File: src/rtl/baw_pkg.sv
// rtl/baw_pkg.sv - shared types, codes and helpers for the automated card player
package baw_pkg;

  localparam int NUM_CARDS = 9;

  typedef enum logic [1:0] {
    STRAT_RANDOM  = 2'd0,
    STRAT_LOWEST  = 2'd1,
    STRAT_HIGHEST = 2'd2,
    STRAT_COUNTER = 2'd3
  } strat_e;

  typedef enum logic [2:0] {
    ST_IDLE    = 3'd0,
    ST_SCAN    = 3'd1,
    ST_HOLD    = 3'd2,
    ST_CONFIRM = 3'd3,
    ST_ERR     = 3'd4
  } state_e;

  // Odd cards are black, matching the referee's handcard[0] convention.
  function automatic logic card_is_black(input logic [3:0] n);
    return n[0];
  endfunction

  // Random start index: the 8-bit LFSR value folded onto 0..8.
  function automatic logic [3:0] mod9(input logic [7:0] v);
    logic [7:0] r;
    r = v % 8'd9;
    return r[3:0];
  endfunction

endpackage

File: src/rtl/baw_lfsr8.sv
// rtl/baw_lfsr8.sv - 8-bit Fibonacci LFSR (x^8+x^6+x^5+x^4+1) with zero-safe seeding
module baw_lfsr8 #(
  parameter logic [7:0] SEED_DEFAULT = 8'h01
) (
  input  logic       clk,
  input  logic       reset,
  input  logic       load,
  input  logic [7:0] load_val,
  input  logic       step,
  output logic [7:0] value
);

  logic fb;

  assign fb = value[7] ^ value[5] ^ value[4] ^ value[3];

  // A zero seed would lock the register, so it is replaced by 8'h01; load beats step.
  always_ff @(posedge clk) begin
    if (reset) begin
      value <= (SEED_DEFAULT == 8'h00) ? 8'h01 : SEED_DEFAULT;
    end else if (load) begin
      value <= (load_val == 8'h00) ? 8'h01 : load_val;
    end else if (step) begin
      value <= {value[6:0], fb};
    end
  end

endmodule

File: src/rtl/baw_cpu_player.sv
// rtl/baw_cpu_player.sv - automated opponent: picks, holds and confirms one card per turn
module baw_cpu_player
  import baw_pkg::*;
#(
  parameter int         HOLD_CYCLES  = 4,
  parameter logic [7:0] SEED_DEFAULT = 8'h01
) (
  input  logic                 clk,
  input  logic                 reset,
  input  logic                 turn_req,
  input  logic [NUM_CARDS-1:0] avail_mask,
  input  logic [1:0]           strategy,
  input  logic                 opp_played,
  input  logic                 opp_black,
  input  logic                 seed_load,
  input  logic [7:0]           seed,
  output logic [NUM_CARDS-1:0] card_onehot,
  output logic [3:0]           card_num,
  output logic                 card_valid,
  output logic                 confirm,
  output logic                 busy,
  output logic                 error
);

  localparam logic [3:0] HOLD_LAST = 4'(HOLD_CYCLES - 1);
  localparam logic [3:0] TOP_CARD  = 4'(NUM_CARDS - 1);

  state_e               state, state_n;
  logic [NUM_CARDS-1:0] snap, snap_n;
  logic [3:0]           ptr, ptr_n;
  logic                 desc, desc_n;
  logic [3:0]           card, card_n;
  logic [3:0]           cnt, cnt_n;
  logic [7:0]           lfsr_val;
  logic                 lfsr_load;
  logic                 lfsr_step;

  baw_lfsr8 #(
    .SEED_DEFAULT(SEED_DEFAULT)
  ) u_lfsr (
    .clk     (clk),
    .reset   (reset),
    .load    (lfsr_load),
    .load_val(seed),
    .step    (lfsr_step),
    .value   (lfsr_val)
  );

  // State and datapath registers; reset abandons any turn in flight.
  always_ff @(posedge clk) begin
    if (reset) begin
      state <= ST_IDLE;
      snap  <= '0;
      ptr   <= '0;
      desc  <= 1'b0;
      card  <= '0;
      cnt   <= '0;
    end else begin
      state <= state_n;
      snap  <= snap_n;
      ptr   <= ptr_n;
      desc  <= desc_n;
      card  <= card_n;
      cnt   <= cnt_n;
    end
  end

  // Turn sequencing: snapshot and pick start point, scan for a card, hold, confirm.
  always_comb begin
    state_n   = state;
    snap_n    = snap;
    ptr_n     = ptr;
    desc_n    = desc;
    card_n    = card;
    cnt_n     = cnt;
    lfsr_load = 1'b0;
    lfsr_step = 1'b0;
    case (state)
      ST_IDLE: begin
        if (seed_load) begin
          lfsr_load = 1'b1;
        end else if (turn_req) begin
          lfsr_step = 1'b1;
          snap_n    = avail_mask;
          if (avail_mask == '0) begin
            state_n = ST_ERR;
          end else begin
            state_n = ST_SCAN;
            ptr_n   = mod9(lfsr_val);
            desc_n  = 1'b0;
            case (strat_e'(strategy))
              STRAT_LOWEST: begin
                ptr_n  = 4'd0;
                desc_n = 1'b0;
              end
              STRAT_HIGHEST: begin
                ptr_n  = TOP_CARD;
                desc_n = 1'b1;
              end
              STRAT_COUNTER: begin
                if (opp_played) begin
                  ptr_n  = opp_black ? TOP_CARD : 4'd0;
                  desc_n = opp_black;
                end
              end
              default: ;
            endcase
          end
        end
      end
      ST_SCAN: begin
        if (snap[ptr]) begin
          card_n  = ptr;
          cnt_n   = 4'd0;
          state_n = ST_HOLD;
        end else if (desc) begin
          ptr_n = (ptr == 4'd0) ? TOP_CARD : ptr - 4'd1;
        end else begin
          ptr_n = (ptr == TOP_CARD) ? 4'd0 : ptr + 4'd1;
        end
      end
      ST_HOLD: begin
        if (cnt == HOLD_LAST) begin
          state_n = ST_CONFIRM;
        end else begin
          cnt_n = cnt + 4'd1;
        end
      end
      ST_CONFIRM: state_n = ST_IDLE;
      ST_ERR:     state_n = ST_IDLE;
      default:    state_n = ST_IDLE;
    endcase
  end

  assign card_valid  = (state == ST_HOLD) || (state == ST_CONFIRM);
  assign card_num    = card_valid ? card : 4'd0;
  assign card_onehot = card_valid ? (NUM_CARDS'(1) << card) : '0;
  assign confirm     = (state == ST_CONFIRM);
  assign busy        = (state != ST_IDLE);
  assign error       = (state == ST_ERR);

endmodule
File: config.mk
export PLATFORM = asap7
export DESIGN_NAME = baw_cpu_player
export DESIGN_NICKNAME = d
export VERILOG_FILES = /design/src/rtl/baw_pkg.sv /design/src/rtl/baw_lfsr8.sv /design/src/rtl/baw_cpu_player.sv
export SDC_FILE = /design/constraint.sdc
export NUM_CORES = 1
export LEC_CHECK = 0
export ABC_AREA = 1
export BUFFER_PORTS_ARGS = -buffer_cell BUFx2_ASAP7_75t_R
export CAP_MARGIN = 0
export CORE_AREA = 2.5 2.5 13.4 9.3
export CORNER = TC
export DETAILED_ROUTE_END_ITERATION = 16
export DIE_AREA = 0 0 15.9 11.8
export PLACE_DENSITY = 0.92
export SLEW_MARGIN = 20
export SYNTH_ARGS = -nofsm -noshare
export SYNTH_HDL_FRONTEND = slang
export SYNTH_SLANG_ARGS = --single-unit
export TNS_END_PERCENT = 50
File: constraint.sdc
# times in ps, capacitances in fF
create_clock -name clk -period 530 [get_ports clk]
set_clock_uncertainty 20 [all_clocks]
set_input_delay 26.5 -clock clk [delete_from_list [all_inputs] [get_ports clk]]
set_output_delay 26.5 -clock clk [all_outputs]
set_load 2 [all_outputs]
==> results of run 1 <==
layout make-up:
| type | instances | area, sq um |
|---|---|---|
| timing repair buffer | 68 | 5.001 |
| multi-input combinational | 248 | 26.93 |
| clock buffer | 7 | 0.6998 |
| sequential | 33 | 9.652 |
| fill | 327 | 23.20 |
| tap | 48 | 1.400 |
| inverter | 73 | 3.383 |
| clock inverter | 1 | 0.07290 |
flip-flops by register name, indices dropped and copies added (netlist names):
signal        flops
card              4
cnt               4
desc              1
ptr               4
snap              9
state             3
u_lfsr.value      8
logic make-up (layout without fill, tap and decap cells):
| kind of cell | after synthesis | after routing | synth area share |
|---|---|---|---|
| buf+inv | 88 | 149 | 0.1126 |
| simple gates | 117 | 117 | 0.2825 |
| compound gates | 120 | 120 | 0.3285 |
| xor+xnor | 11 | 11 | 0.04283 |
| flops | 33 | 33 | 0.2336 |
synthesized netlist by cell type, types with 2 or more instances:
library cell	n
INVx1	66
NOR2x1	34
DFFHQNx1	33
AOI21x1	28
OA21x2	26
AO21x1	25
NAND2x1	23
OAI21x1	20
AND3x1	16
BUFx2	12
OA211x2	11
AND2x2	10
XOR2x2	10
AND5x1	6
AOI221x1	6
INVx2	6
OR3x1	6
AND4x1	5
NAND2x2	5
NAND3x1	4
NOR3x1	3
AO221x1	2
BUFx6f	2
report_power, final:
part | total, mW | internal [mW] | switching (mW)
clock network | 0.0485 | 0.0231 | 0.0255
logic | 0.540 | 0.204 | 0.336
registers | 0.140 | 0.109 | 0.0308
total | 0.728 | 0.336 | 0.392
critical path: cells and delay by family (launching register included):
kind	cells	cell delay, ps
AND/OR/NAND/NOR	8	192
flip-flops	1	80
AO/OA/AOI/OAI	8	189
buffers and inverters	1	14
path summary, 6_finish.rpt:
path              startpoint  endpoint  cells after the start
max          u_lfsr.value[4]    ptr[0]                     17
max reg2reg  u_lfsr.value[4]    ptr[0]                     17
min            avail_mask[4]   snap[4]                      3
min reg2reg           cnt[1]    cnt[1]                      2
per-stage QoR:
stage	hold slack [ps]	std cells	power, mW	utilization	setup slack, ps
after floorplan	17.34	369	0.6329	-	38.96
after global placement	35.47	446	0.6648	0.6339	27.65
after detailed placement	35.50	446	0.6779	0.6339	14.87
after CTS	0.2200	478	0.7270	0.6698	16.24
after global routing	0.5230	478	0.7572	0.6702	1.455
final	0.9906	478	0.7281	0.6702	18.07
per-layer routing:
metal | global-route usage | wire (um) | share of wire
M2 | 0.1221 | 317 | 0.37
M3 | 0.1096 | 418 | 0.49
M4 | 0.02086 | 96 | 0.11
M5 | 0.01375 | 23 | 0.027
M6 | 0 | 0 | 0
M7 | 0 | 0 | 0
timing repair:
action,4_1_cts,5_1_grt
endpoints found under the hold margin,19,0
hold buffers,24,0
gates resized for setup,0,2
setup buffers,0,0
setup endpoints to repair,0,3
==> results list, run 1 <==
- Share of post-route cells with drive strength above 1: 0.3535
- Via count of the first global-routing pass: between 2,000 and 3,000
- Average cell area after synthesis: between 0.1 and 0.15 sq um
* Horizontal die dimension: between 15 and 20 um
- Number of nets in the layout: around 450
* Outcome: finished clean
- The worst-case IR drop observed on VDD is 6943 uV.
- Post-Syn Instances: 369
* Final count of hold timing violations: 0
- Clock insertion delay at the later pin of the skew report: 56 ps
- Area contributors post-synth: DFFHQNx1 23%, AOI21x1 7.9%, NOR2x1 7.2%, INVx1 7.0%, OA21x2 6.4%
- In this run, CTS created clock tree buffers numbering 5.
- The most numerous cell type found on the critical path is AOI21x1.
- 1st-iter DRT viols: 63
- STA classifies the critical path startpoint as a flop.
- Total routing usage reported by global routing: 0.05519
- In this run the worst hold path is classified as input port to flop.
- Final sum of negative setup slack: 0 ps
- Warning count from the yosys run: 1
- Sum of routed wire length over all layers: 856 um
- Fraction of post-synthesis cell area in the top cell type by area: 0.2336
* Floorplan die area: 187.6 sq um
- Maximum fanout count along the critical path: 6
- WP data arrival: 534 ps
- The routed design could run at a clock period as short as 511.9 ps.
* Setup violators final: 0
* Number of levels in the clock H-tree: 2
- The region available for standard cell placement spans between 70 and 80 sq um.
- Cell area after placement: around 45 sq um
- Number of DRC violations after detailed routing: 0
* Slowest stage cell on the critical path: DFFHQNx1
* Relative slew slack: 0.6367
- I/O pins: 42
* Detailed Place HPWL: about 700 um
- Summed over all cells, the static leakage comes to 38.62 nW.
- Worst Max-Slew Pin Slew: 116.3 ps
* Pin count of the biggest net entering global routing: 19
- Setup repair after global routing left no endpoint under its margin.
* Residual overflow from global routing: 0
* Number of sinks on the clock net: 33
* Async SR Flop Fraction: 0
- Total number of vias: approximately 3,300
- Summing all non-filler instances in the final layout gives an area of approximately 47 sq um.
* Number of port buffers: 41
- Main flop type after synthesis: DFFHQNx1
- The clock passes through at most 2 buffers.
- Walking the worst path, the cells encountered are AND2x4 -> AO21x1 -> INVx2 -> OAI21x1 -> AOI21x1 -> NOR2x2 -> NAND3x2 -> AOI21x1 -> NAND2x1 -> AOI21x1 -> NAND3x1 -> NAND2x1 -> OAI21x1 -> NAND2x2 -> NOR2x1 -> OAI21x1 -> AOI21x1.
- Minimum setup slack among reg-to-reg paths: around 18 ps
- The mapped netlist covers 41.19 sq um.
* Total power divided by cell area: 15,450 nW/um^2
* Vias per inst: 6.906
* Cell type with the largest total area after synthesis: DFFHQNx1
- Clock tree from TritonCTS: built
- In the finished design, the share of the clock period the worst path needs comes to 0.9659.
* Clock Root Buffer: BUFx4
- Portion of the post-synthesis area used by sequential elements: 0.2336
- On the worst path, the slowest cell contributes a delay of about 80 ps.
* Worst path required time: 552 ps
- Die Y-Extent: 11.80 um
* # diodes: 0
- Number of maximum-capacitance violations: 0
- First-pass GRT wire length: 1.382 mm
- In this run the remaining antenna-violating nets after routing total 0.
- After clock tree synthesis, the clock-pin slew on the worst setup and hold paths is 21 ps.
- Initial Util: 0.5856
* Net count after synthesis: 394
- Commonest cells after routing, fill and taps aside: 66 x INVx1, 66 x BUFx2, 34 x NOR2x1
* Last weighted congestion value of the routability-driven placer: between 0.5 and 0.6
- The critical path is of the flop to flop type.
- Length of the first detailed-routing pass in iterations: 3
* Routed length per instance: around 1.8 um
- Synthesis inferred 33 register bits.
* Unique cell type count in the Yosys netlist: 33
- Top achievable clock speed: 1953 MHz
- Total number of placement rows: 24
- From synthesis to final layout, the design area changed by 14.44%.
- Type of element capturing the critical path: flop
* Max-slew violation count: 0
(Power assumes the default switching activity.)
==> inputs of run 2 (changes only) <==
- CELL_PAD_IN_SITES_DETAIL_PLACEMENT: default -> 1
- CELL_PAD_IN_SITES_GLOBAL_PLACEMENT: default -> 1
- CORE_AREA: 2.5 2.5 13.4 9.3 -> 2.5 2.5 15 10.3
- DIE_AREA: 0 0 15.9 11.8 -> 0 0 17.5 12.8
- PLACE_DENSITY: 0.92 -> 0.9
==> run 2 against run 1 <==
Net effect: total power is 3.1% higher; non-clock buffer count grew 6; die area up 19%; maximum frequency increased by 1.5%; global-route usage down 0.19 points; register-to-register slack better by 7 ps; final cell count increased by 2.9%; clock-buffer cell count unchanged; critical endpoint unchanged; largest power group unchanged.
==> results list, run 2 (synthesis gave the netlist of run 1 again) <==
- The flow ran to the end, and the final reports show no timing, DRC or antenna violations.
- The core utilization of the finished layout came to 0.5124 (-0.1578).
* Number of flip-flops in the largest register: 9 (unchanged)
- Sum of routed wire length over all layers: 984 um (+15%)
- Among the stages of the critical path, the cell type that occurs most often is AOI21x1.
- Routed length per instance: 2.000 um (+12%)
- Pin count of the biggest net entering global routing: 19 (unchanged)
- Seq pwr share: 0.186 (-0.006)
- Number of cell instances on the worst register-to-register path: 18 (+1)
* Clock tree from TritonCTS: built
* Total routing usage reported by global routing: 0.05326 (-0.001928)
- Type of the tightest min-delay check: input port to flop
* Final sum of negative setup slack: 0 ps (unchanged)
- Switching power: 0.4006 mW (+2.1%)
- The wire length of the first global-routing pass was 1.576 mm (+14%).
* Number of nets in the layout: 460 (+1.3%)
- The net switching fraction of the power came to 0.5335 (-0.005156).
- Reg-to-reg startpoint: u_lfsr.value[5]
* Floorplan Core Area: 93.90 sq um (+33%)
- Commonest cells after routing, fill and taps aside: 66 x INVx1, 66 x BUFx2, 34 x NOR2x1
- The DRC violation total after the first TritonRoute iteration came to 34 (-46%).
- The hold-critical path depth is 3 (unchanged).
* Number of maximum-capacitance violations: 0 (unchanged)
* Critical setup path kind: flop to flop
- The detailed-route DRC error count was 0 (unchanged).
- Final count of hold timing violations: 0 (unchanged)
- Combinational Power Share: 0.738 (-0.003)
- The total number of H-tree levels came to 2 (unchanged).
- WP data arrival: 535 ps (about the same)
- I/O pins: 42 (unchanged)
- Residual overflow from global routing: 0 (unchanged)
* End point of the most critical hold path: snap[4]
* Detailed Place HPWL: 772.7 um (+11%)
- The die boundary height came to 12.80 um (+8.5%).
- Type of origin of the critical path: flop
- The routed length on M4 came to 73 um (-24%).
- The worst hold path begins at avail_mask[4].
- The area growth from synthesis to layout is 16.82%.
* Final cell area excluding filler cells: 48.11 sq um (+2.1%)
- The critical path goes through AND2x4 -> AO21x1 -> INVx2 -> OAI21x1 -> AOI21x1 -> NOR2x2 -> NAND3x2 -> AOI21x1 -> NAND2x1 -> NAND2x2 -> NAND2x2 -> AOI21x1 -> AOI21x1 -> OAI21x1 -> NAND2x2 -> NOR2x1 -> OAI21x1 -> AOI21x1.
- The number of pins with negative max-slew slack in the final report was 0 (unchanged).
- Maximum VDD drop: 3644 uV (-48%)
- The routed length on M3 was 469 um (+12%).
- Total power divided by cell area: 15,610 nW/um^2 (+1.0%)
- Clock-pin slew on the worst setup and hold paths: 23 ps (+2 ps)
* Registers with the most flip-flops: snap (9), u_lfsr.value (8)
- The number of clock sinks seen by CTS was 33 (unchanged).
* Top reg by flops: snap
* Clock insertion delay at the later pin of the skew report: 56 ps (about the same)
* Worst Max-Slew Pin Slew: 118.6 ps (+2.320 ps)
* Post-layout min period: 504.5 ps (-7.400 ps)
* Worst r2r dst: ptr[0]
- Top achievable clock speed: 1982 MHz (+1.5%)
- The setup slack of the most critical reg-to-reg path was 25 ps (+7 ps).
- Setup repair after global routing left no endpoint under its margin.
* Crit share post-route: 0.9519 (-0.01396)
* Total number of placement rows: 28 (+17%)
* Sum of routed wire segments on M2: 410 um (+29%)
- Clock group share of total power: 0.075 (+0.008)
- The CTS buffer count came to 5 (unchanged).
- The effective utilization at floorplan was 0.4387 (-0.1469).
* Relative slew slack: 0.6294 (-0.007248)
- The biggest cell delay along the critical path came to 81 ps (+2 ps).
- Setup violators final: 0 (unchanged)
- The maximum count of clock buffers along a single path was 2 (unchanged).
* Internal power summed over all cells: 0.3502 mW (+4.3%)
* Slowest stage cell on the critical path: DFFHQNx2
* Worst path required time: 560 ps (+8 ps)
* Leakage power total: 39.82 nW (+3.1%)
- Floorplan die area: 224.0 sq um (+19%)
- Horizontal die dimension: 17.50 um (+10%)
- The layout cell share with drive strength beyond 1 came to 0.3647 (+0.01119).
- The worst setup path is captured at a flop.
- The pre-CTS setup slack came to 10.41 ps (-4.464 ps).
* Clock Root Buffer: BUFx4
* Vias per inst: 6.825 (-1.2%)
* Length of the first detailed-routing pass in iterations: 4 (+1)
- Via count of the first global-routing pass: 3,172 (+6.9%)
* Layout fillers: 698 (+110%)
* Maximum fanout count along the critical path: 6 (unchanged)
- Number of port buffers: 41 (unchanged)
- The number of nets with antenna violations after detailed routing is 0 (unchanged).
* # diodes: 0 (unchanged)
- The instance area after placement was 44.82 sq um (+0.52%).
- The final weighted congestion in routability-driven placement is 0.5417 (-1.6%).
- The via total after detailed routing was 3,358 (+1.7%).
- Final worst-path setup slack: 25.47 ps (+7.400 ps)
-- run 2: changes by cell type in the layout (fill, tap and decap cells not counted), sizes merged --
cell	delta
BUF	+6
-- run 2: cell type report --
type                            instances  area, sq um  area share
Timing Repair Buffer                   74        5.570      0.1158
Clock inverter                          1       0.1021    0.002121
Inverter                               73        3.383     0.07030
Multi-Input combinational cell        248        26.93      0.5597
Tap cell                               56        1.633     0.03394
Clock buffer                            7       0.8311     0.01727
Sequential cell                        33        9.667      0.2009
-- run 2: worst max-delay path by stage --
| stage | from | to | slack, ps | cells past startpoint |
|---|---|---|---|---|
| 4_1_cts | u_lfsr.value[5] | ptr[0] | 8 | 18 |
| 3_5_place_dp | u_lfsr.value[5] | ptr[3] | 10 | 19 |
| 5_1_grt | u_lfsr.value[5] | ptr[0] | 8 | 18 |
| 3_3_place_gp | u_lfsr.value[5] | ptr[3] | 25 | 17 |
| 2_1_floorplan | u_lfsr.value[7] | ptr[3] | 39 | 16 |
| 6_report | u_lfsr.value[5] | ptr[0] | 25 | 18 |
-- run 2: repair_timing --
action                                  in CTS  in global routing
setup buffers                                0                  5
endpoints found under the setup margin       0                  4
endpoints found under the hold margin       19                  0
hold buffers                                25                  0
gates resized for setup                      0                  3
-- run 2: power groups by stage --
stage | combinational [mW] | sequential, mW | clock [mW]
2_1_floorplan | 0.502 | 0.131 | 0
3_3_place_gp | 0.527 | 0.142 | 0
3_5_place_dp | 0.540 | 0.143 | 0
4_1_cts | 0.544 | 0.139 | 0.0567
5_1_grt | 0.582 | 0.142 | 0.0593
6_report | 0.554 | 0.140 | 0.0567
-- run 2: routing by layer --
metal,vias up,track usage
M6,0,0
M5,2,0.01302
M3,135,0.1061
M2,1825,0.1204
M7,-,0
M4,36,0.01703
M1,1360,-
-- run 2: critical path, delay by kind of cell, from the launching register on --
| kind | cells | cell delay [ps] |
|---|---|---|
| AOI/OAI and AO/OA | 9 | 189 |
| buffers and inverters | 1 | 13 |
| DFF | 1 | 81 |
| and+or+nand+nor | 8 | 190 |
-- run 2: metrics by stage --
stage / total power, mW / hold slack (ps) / instances
floorplan: 0.6329 / 17.34 / 369
global placement: 0.6694 / 35.71 / 454
detailed placement: 0.6822 / 35.84 / 454
CTS: 0.7402 / 0.2748 / 487
global route: 0.7832 / 0.3492 / 492
finish: 0.7509 / 2.624 / 492
==> inputs of run 3 (changes only) <==
- clock period: 530 -> 580 ps (I/O delays scaled with it)
==> run 3 against run 2 <==
Net effect: clock power decreased by 9.0%; setup slack better by 21 ps; maximum frequency fell by 5.5%; sequential cell count unchanged; final cell count shrank 2.2%; combinational power decreased by 11%; global-route usage decreased by 0.11 points; sequential power down 9%; sequential share of layout area is 0.34 points higher; die area did not move; register-to-register slack gained 21 ps; critical endpoint unchanged.
==> results list, run 3 (synthesis gave the netlist of run 1 again) <==
* Number of port buffers: 41 (unchanged)
- The maximum count of clock buffers along a single path came to 2 (unchanged).
* Final count of hold timing violations: 0 (unchanged)
* Number of nets in the layout: 449 (-2.4%)
- Final design utilization: 0.5017 (-0.01071)
* WP data arrival: 563 ps (+28 ps)
- 1st-iter DRT viols: 73 (+110%)
* Last weighted congestion value of the routability-driven placer: 0.5386 (-0.57%)
* Setup slack after placement: 50.13 ps (+39.72 ps)
* Remaining number of nets flagged by the antenna check after routing: 0 (unchanged)
* Length of the first detailed-routing pass in iterations: 4 (unchanged)
* Outcome: finished clean
- Crit share post-route: 0.9203 (-0.03167)
* Type of origin of the critical path: flop
- The number of pins with negative max-slew slack in the final report came to 0 (unchanged).
* First-pass GRT wire length: 1.559 mm (-1.1%)
* Clock tree from TritonCTS: built
- The standard-cell row count was 28 (unchanged).
* Slowest cell delay on critical path: 84 ps (+3 ps)
- Maximum fanout count along the critical path: 7 (+1)
* Die Y-Extent: 12.80 um (unchanged)
- # diodes: 0 (unchanged)
- The number of placed I/O pins was 42 (unchanged).
* Cell breakdown of the critical path: NAND2x2 -> AOI21x1 -> OAI21x1 -> OAI21x1 -> AOI21x1 -> NOR2x2 -> NAND3x2 -> AOI21x1 -> NAND2x1 -> NAND2x2 -> NAND2x2 -> AOI21x1 -> AOI21x1 -> OAI21x1 -> NAND2x2 -> NOR2x1 -> OAI21x1 -> AOI21x1
* Detailed Place HPWL: 787.7 um (+1.9%)
* Clock group share of total power: 0.077 (+0.002)
- Post-layout power: 0.6713 mW (-11%)
* Horizontal die dimension: 17.50 um (unchanged)
* Final Instance Count excl. Fillers: 481 (-2.2%)
- The relative slew slack was 0.6440 (+0.01452).
- The number of clock sinks seen by CTS came to 33 (unchanged).
* Setup violators final: 0 (unchanged)
- Most common library cell in the layout ignoring fill and taps: INVx1
- The register with the most flip-flops in the final layout is snap.
* Number of cells upsized or downsized after cts: 0 (unchanged)
- Relative to the synthesized area, the layout overhead comes to 14.37%.
- The cts-stage hold buffer count is 21 (-16%).
- Post-layout min period: 533.8 ps (+29.23 ps)
* Pin count of the biggest net entering global routing: 19 (unchanged)
* Commonest cells after routing, fill and taps aside: 66 x INVx1, 62 x BUFx2, 34 x NOR2x1
- The worst hold-check slack is 1.980 ps (-0.6439 ps).
- The aggregate global routing overflow came to 0 (unchanged).
- Slowest stage cell on the critical path: DFFHQNx1
* Number of maximum-capacitance violations: 0 (unchanged)
- The tightest min-delay check is of the input port to flop type.
* Routed length per instance: 1.996 um (-0.21%)
- The post-CTS repair timing setup buffer count is 0 (unchanged).
* Switch share: 0.5387 (+0.005193)
- The net switching power of the design came to 0.3617 mW (-9.7%).
- The power share of the combinational group is 0.733 (-0.005).
- Leakage power total: 38.34 nW (-3.7%)
- Layout fillers: 696 (-0.29%)
- Share of post-route cells with drive strength above 1: 0.3412 (-0.02350)
- The clock transition time at the flip-flop clock pins of the worst setup and hold paths came to 22 ps (about the same).
- The effective utilization at floorplan is 0.4387 (unchanged).
* Total number of vias: 3,259 (-2.9%)
* Worst path required time: 609 ps (+49 ps)
* Total CTS buffers: 5 (unchanged)
- Registers with the most flip-flops: snap (9), u_lfsr.value (8)
- The critical path is of the flop to flop type.
- The final worst setup slack was 46.24 ps (+20.77 ps).
- Clock insertion delay at the later pin of the skew report: 55 ps (about the same)
- The die area is 224.0 sq um (unchanged).
* Clock Root Buffer: BUFx4
- The via count of the first global-routing pass is 3,236 (+2.0%).
- In this design, the critical path's most frequently occurring cell is AOI21x1.
* Seq pwr share: 0.190 (+0.004)
* Combined buffer and inverter count along the critical path: 0 (-1)
- The all-layer global routing usage came to 0.05213 (-0.001133).
* Sum of routed wire length over all layers: 960 um (-2.4%)
* Number of flip-flops in the largest register: 9 (unchanged)
* Internal power summed over all cells: 0.3096 mW (-12%)
* Final sum of negative setup slack: 0 ps (unchanged)
- The post-detailed-route via-to-cell ratio was 6.775 (-0.73%).
- The power per cell area came to 14,250 nW/um^2 (-8.7%).
* RSZ-0062 raised after global routing: no
- Broken down by cell family, the worst path's largest delay share belongs to compound AO/OA/AOI/OAI gates.
- Floorplan Core Area: 93.90 sq um (unchanged)
- Top achievable clock speed: 1874 MHz (-5.5%)
- The total number of H-tree levels is 2 (unchanged).
- Number of DRC violations after detailed routing: 0 (unchanged)
- Type of element capturing the critical path: flop
- The final cell area excluding filler cells came to 47.11 sq um (-2.1%).
- Cell Count Post-Placement: 452 (-0.44%)
- The instance area after placement is 44.64 sq um (-0.39%).
* Maximum VDD drop: 3595 uV (-1.3%)
- The measured slew at the worst slew-check pin came to 113.9 ps (-4.645 ps).
## run 3: cell count changes in the layout (fill, tap and decap cells not counted)
cell | previous run | this run
DFFHQNx1 | 30 | 33
BUFx3 | 7 | 1
BUFx6f | 1 | 0
BUFx2 | 66 | 62
DFFHQNx2 | 3 | 0
## run 3: per-layer routing
metal / part of all wire / routed length (um) / up-vias / global-route usage
M1: - / - / 1338 / -
M2: 0.41 / 391 / 1764 / 0.1131
M3: 0.48 / 463 / 128 / 0.1089
M4: 0.086 / 83 / 29 / 0.01878
M5: 0.023 / 22 / 0 / 0.009407
M6: 0 / 0 / 0 / 0
M7: 0 / 0 / - / 0
## run 3: layout make-up
type                    count  area (sq um)  area share
repair buffers             63         4.607     0.09780
multi-input cells         248         26.93      0.5717
inverters                  73         3.383     0.07180
well taps                  56         1.633     0.03466
clock buffers               7        0.8311     0.01764
clock inverters             1        0.1021    0.002167
flip-flops and latches     33         9.623      0.2043
## run 3: tightest hold or removal path: cells and delay by family
family	cells	cell delay (ps)
AOI/OAI and AO/OA	2	30
buffers and inverters	1	30
## run 3: worst paths after layout
path	start	endpoint	slack, ps	depth (start not counted)
worst max-delay path	u_lfsr.value[5]	ptr[0]	46	18
worst min-delay path	reset	ptr[3]	2	3
worst max register to register	u_lfsr.value[5]	ptr[0]	46	18
worst min register to register	cnt[1]	cnt[1]	46	2
## run 3: power groups by stage
| stage | clock (mW) | sequential [mW] | combinational (mW) |
|---|---|---|---|
| floorplan | 0 | 0.119 | 0.459 |
| global placement | 0 | 0.130 | 0.479 |
| detailed placement | 0 | 0.130 | 0.489 |
| CTS | 0.0519 | 0.128 | 0.493 |
| global route | 0.0540 | 0.129 | 0.517 |
| finish | 0.0516 | 0.128 | 0.492 |
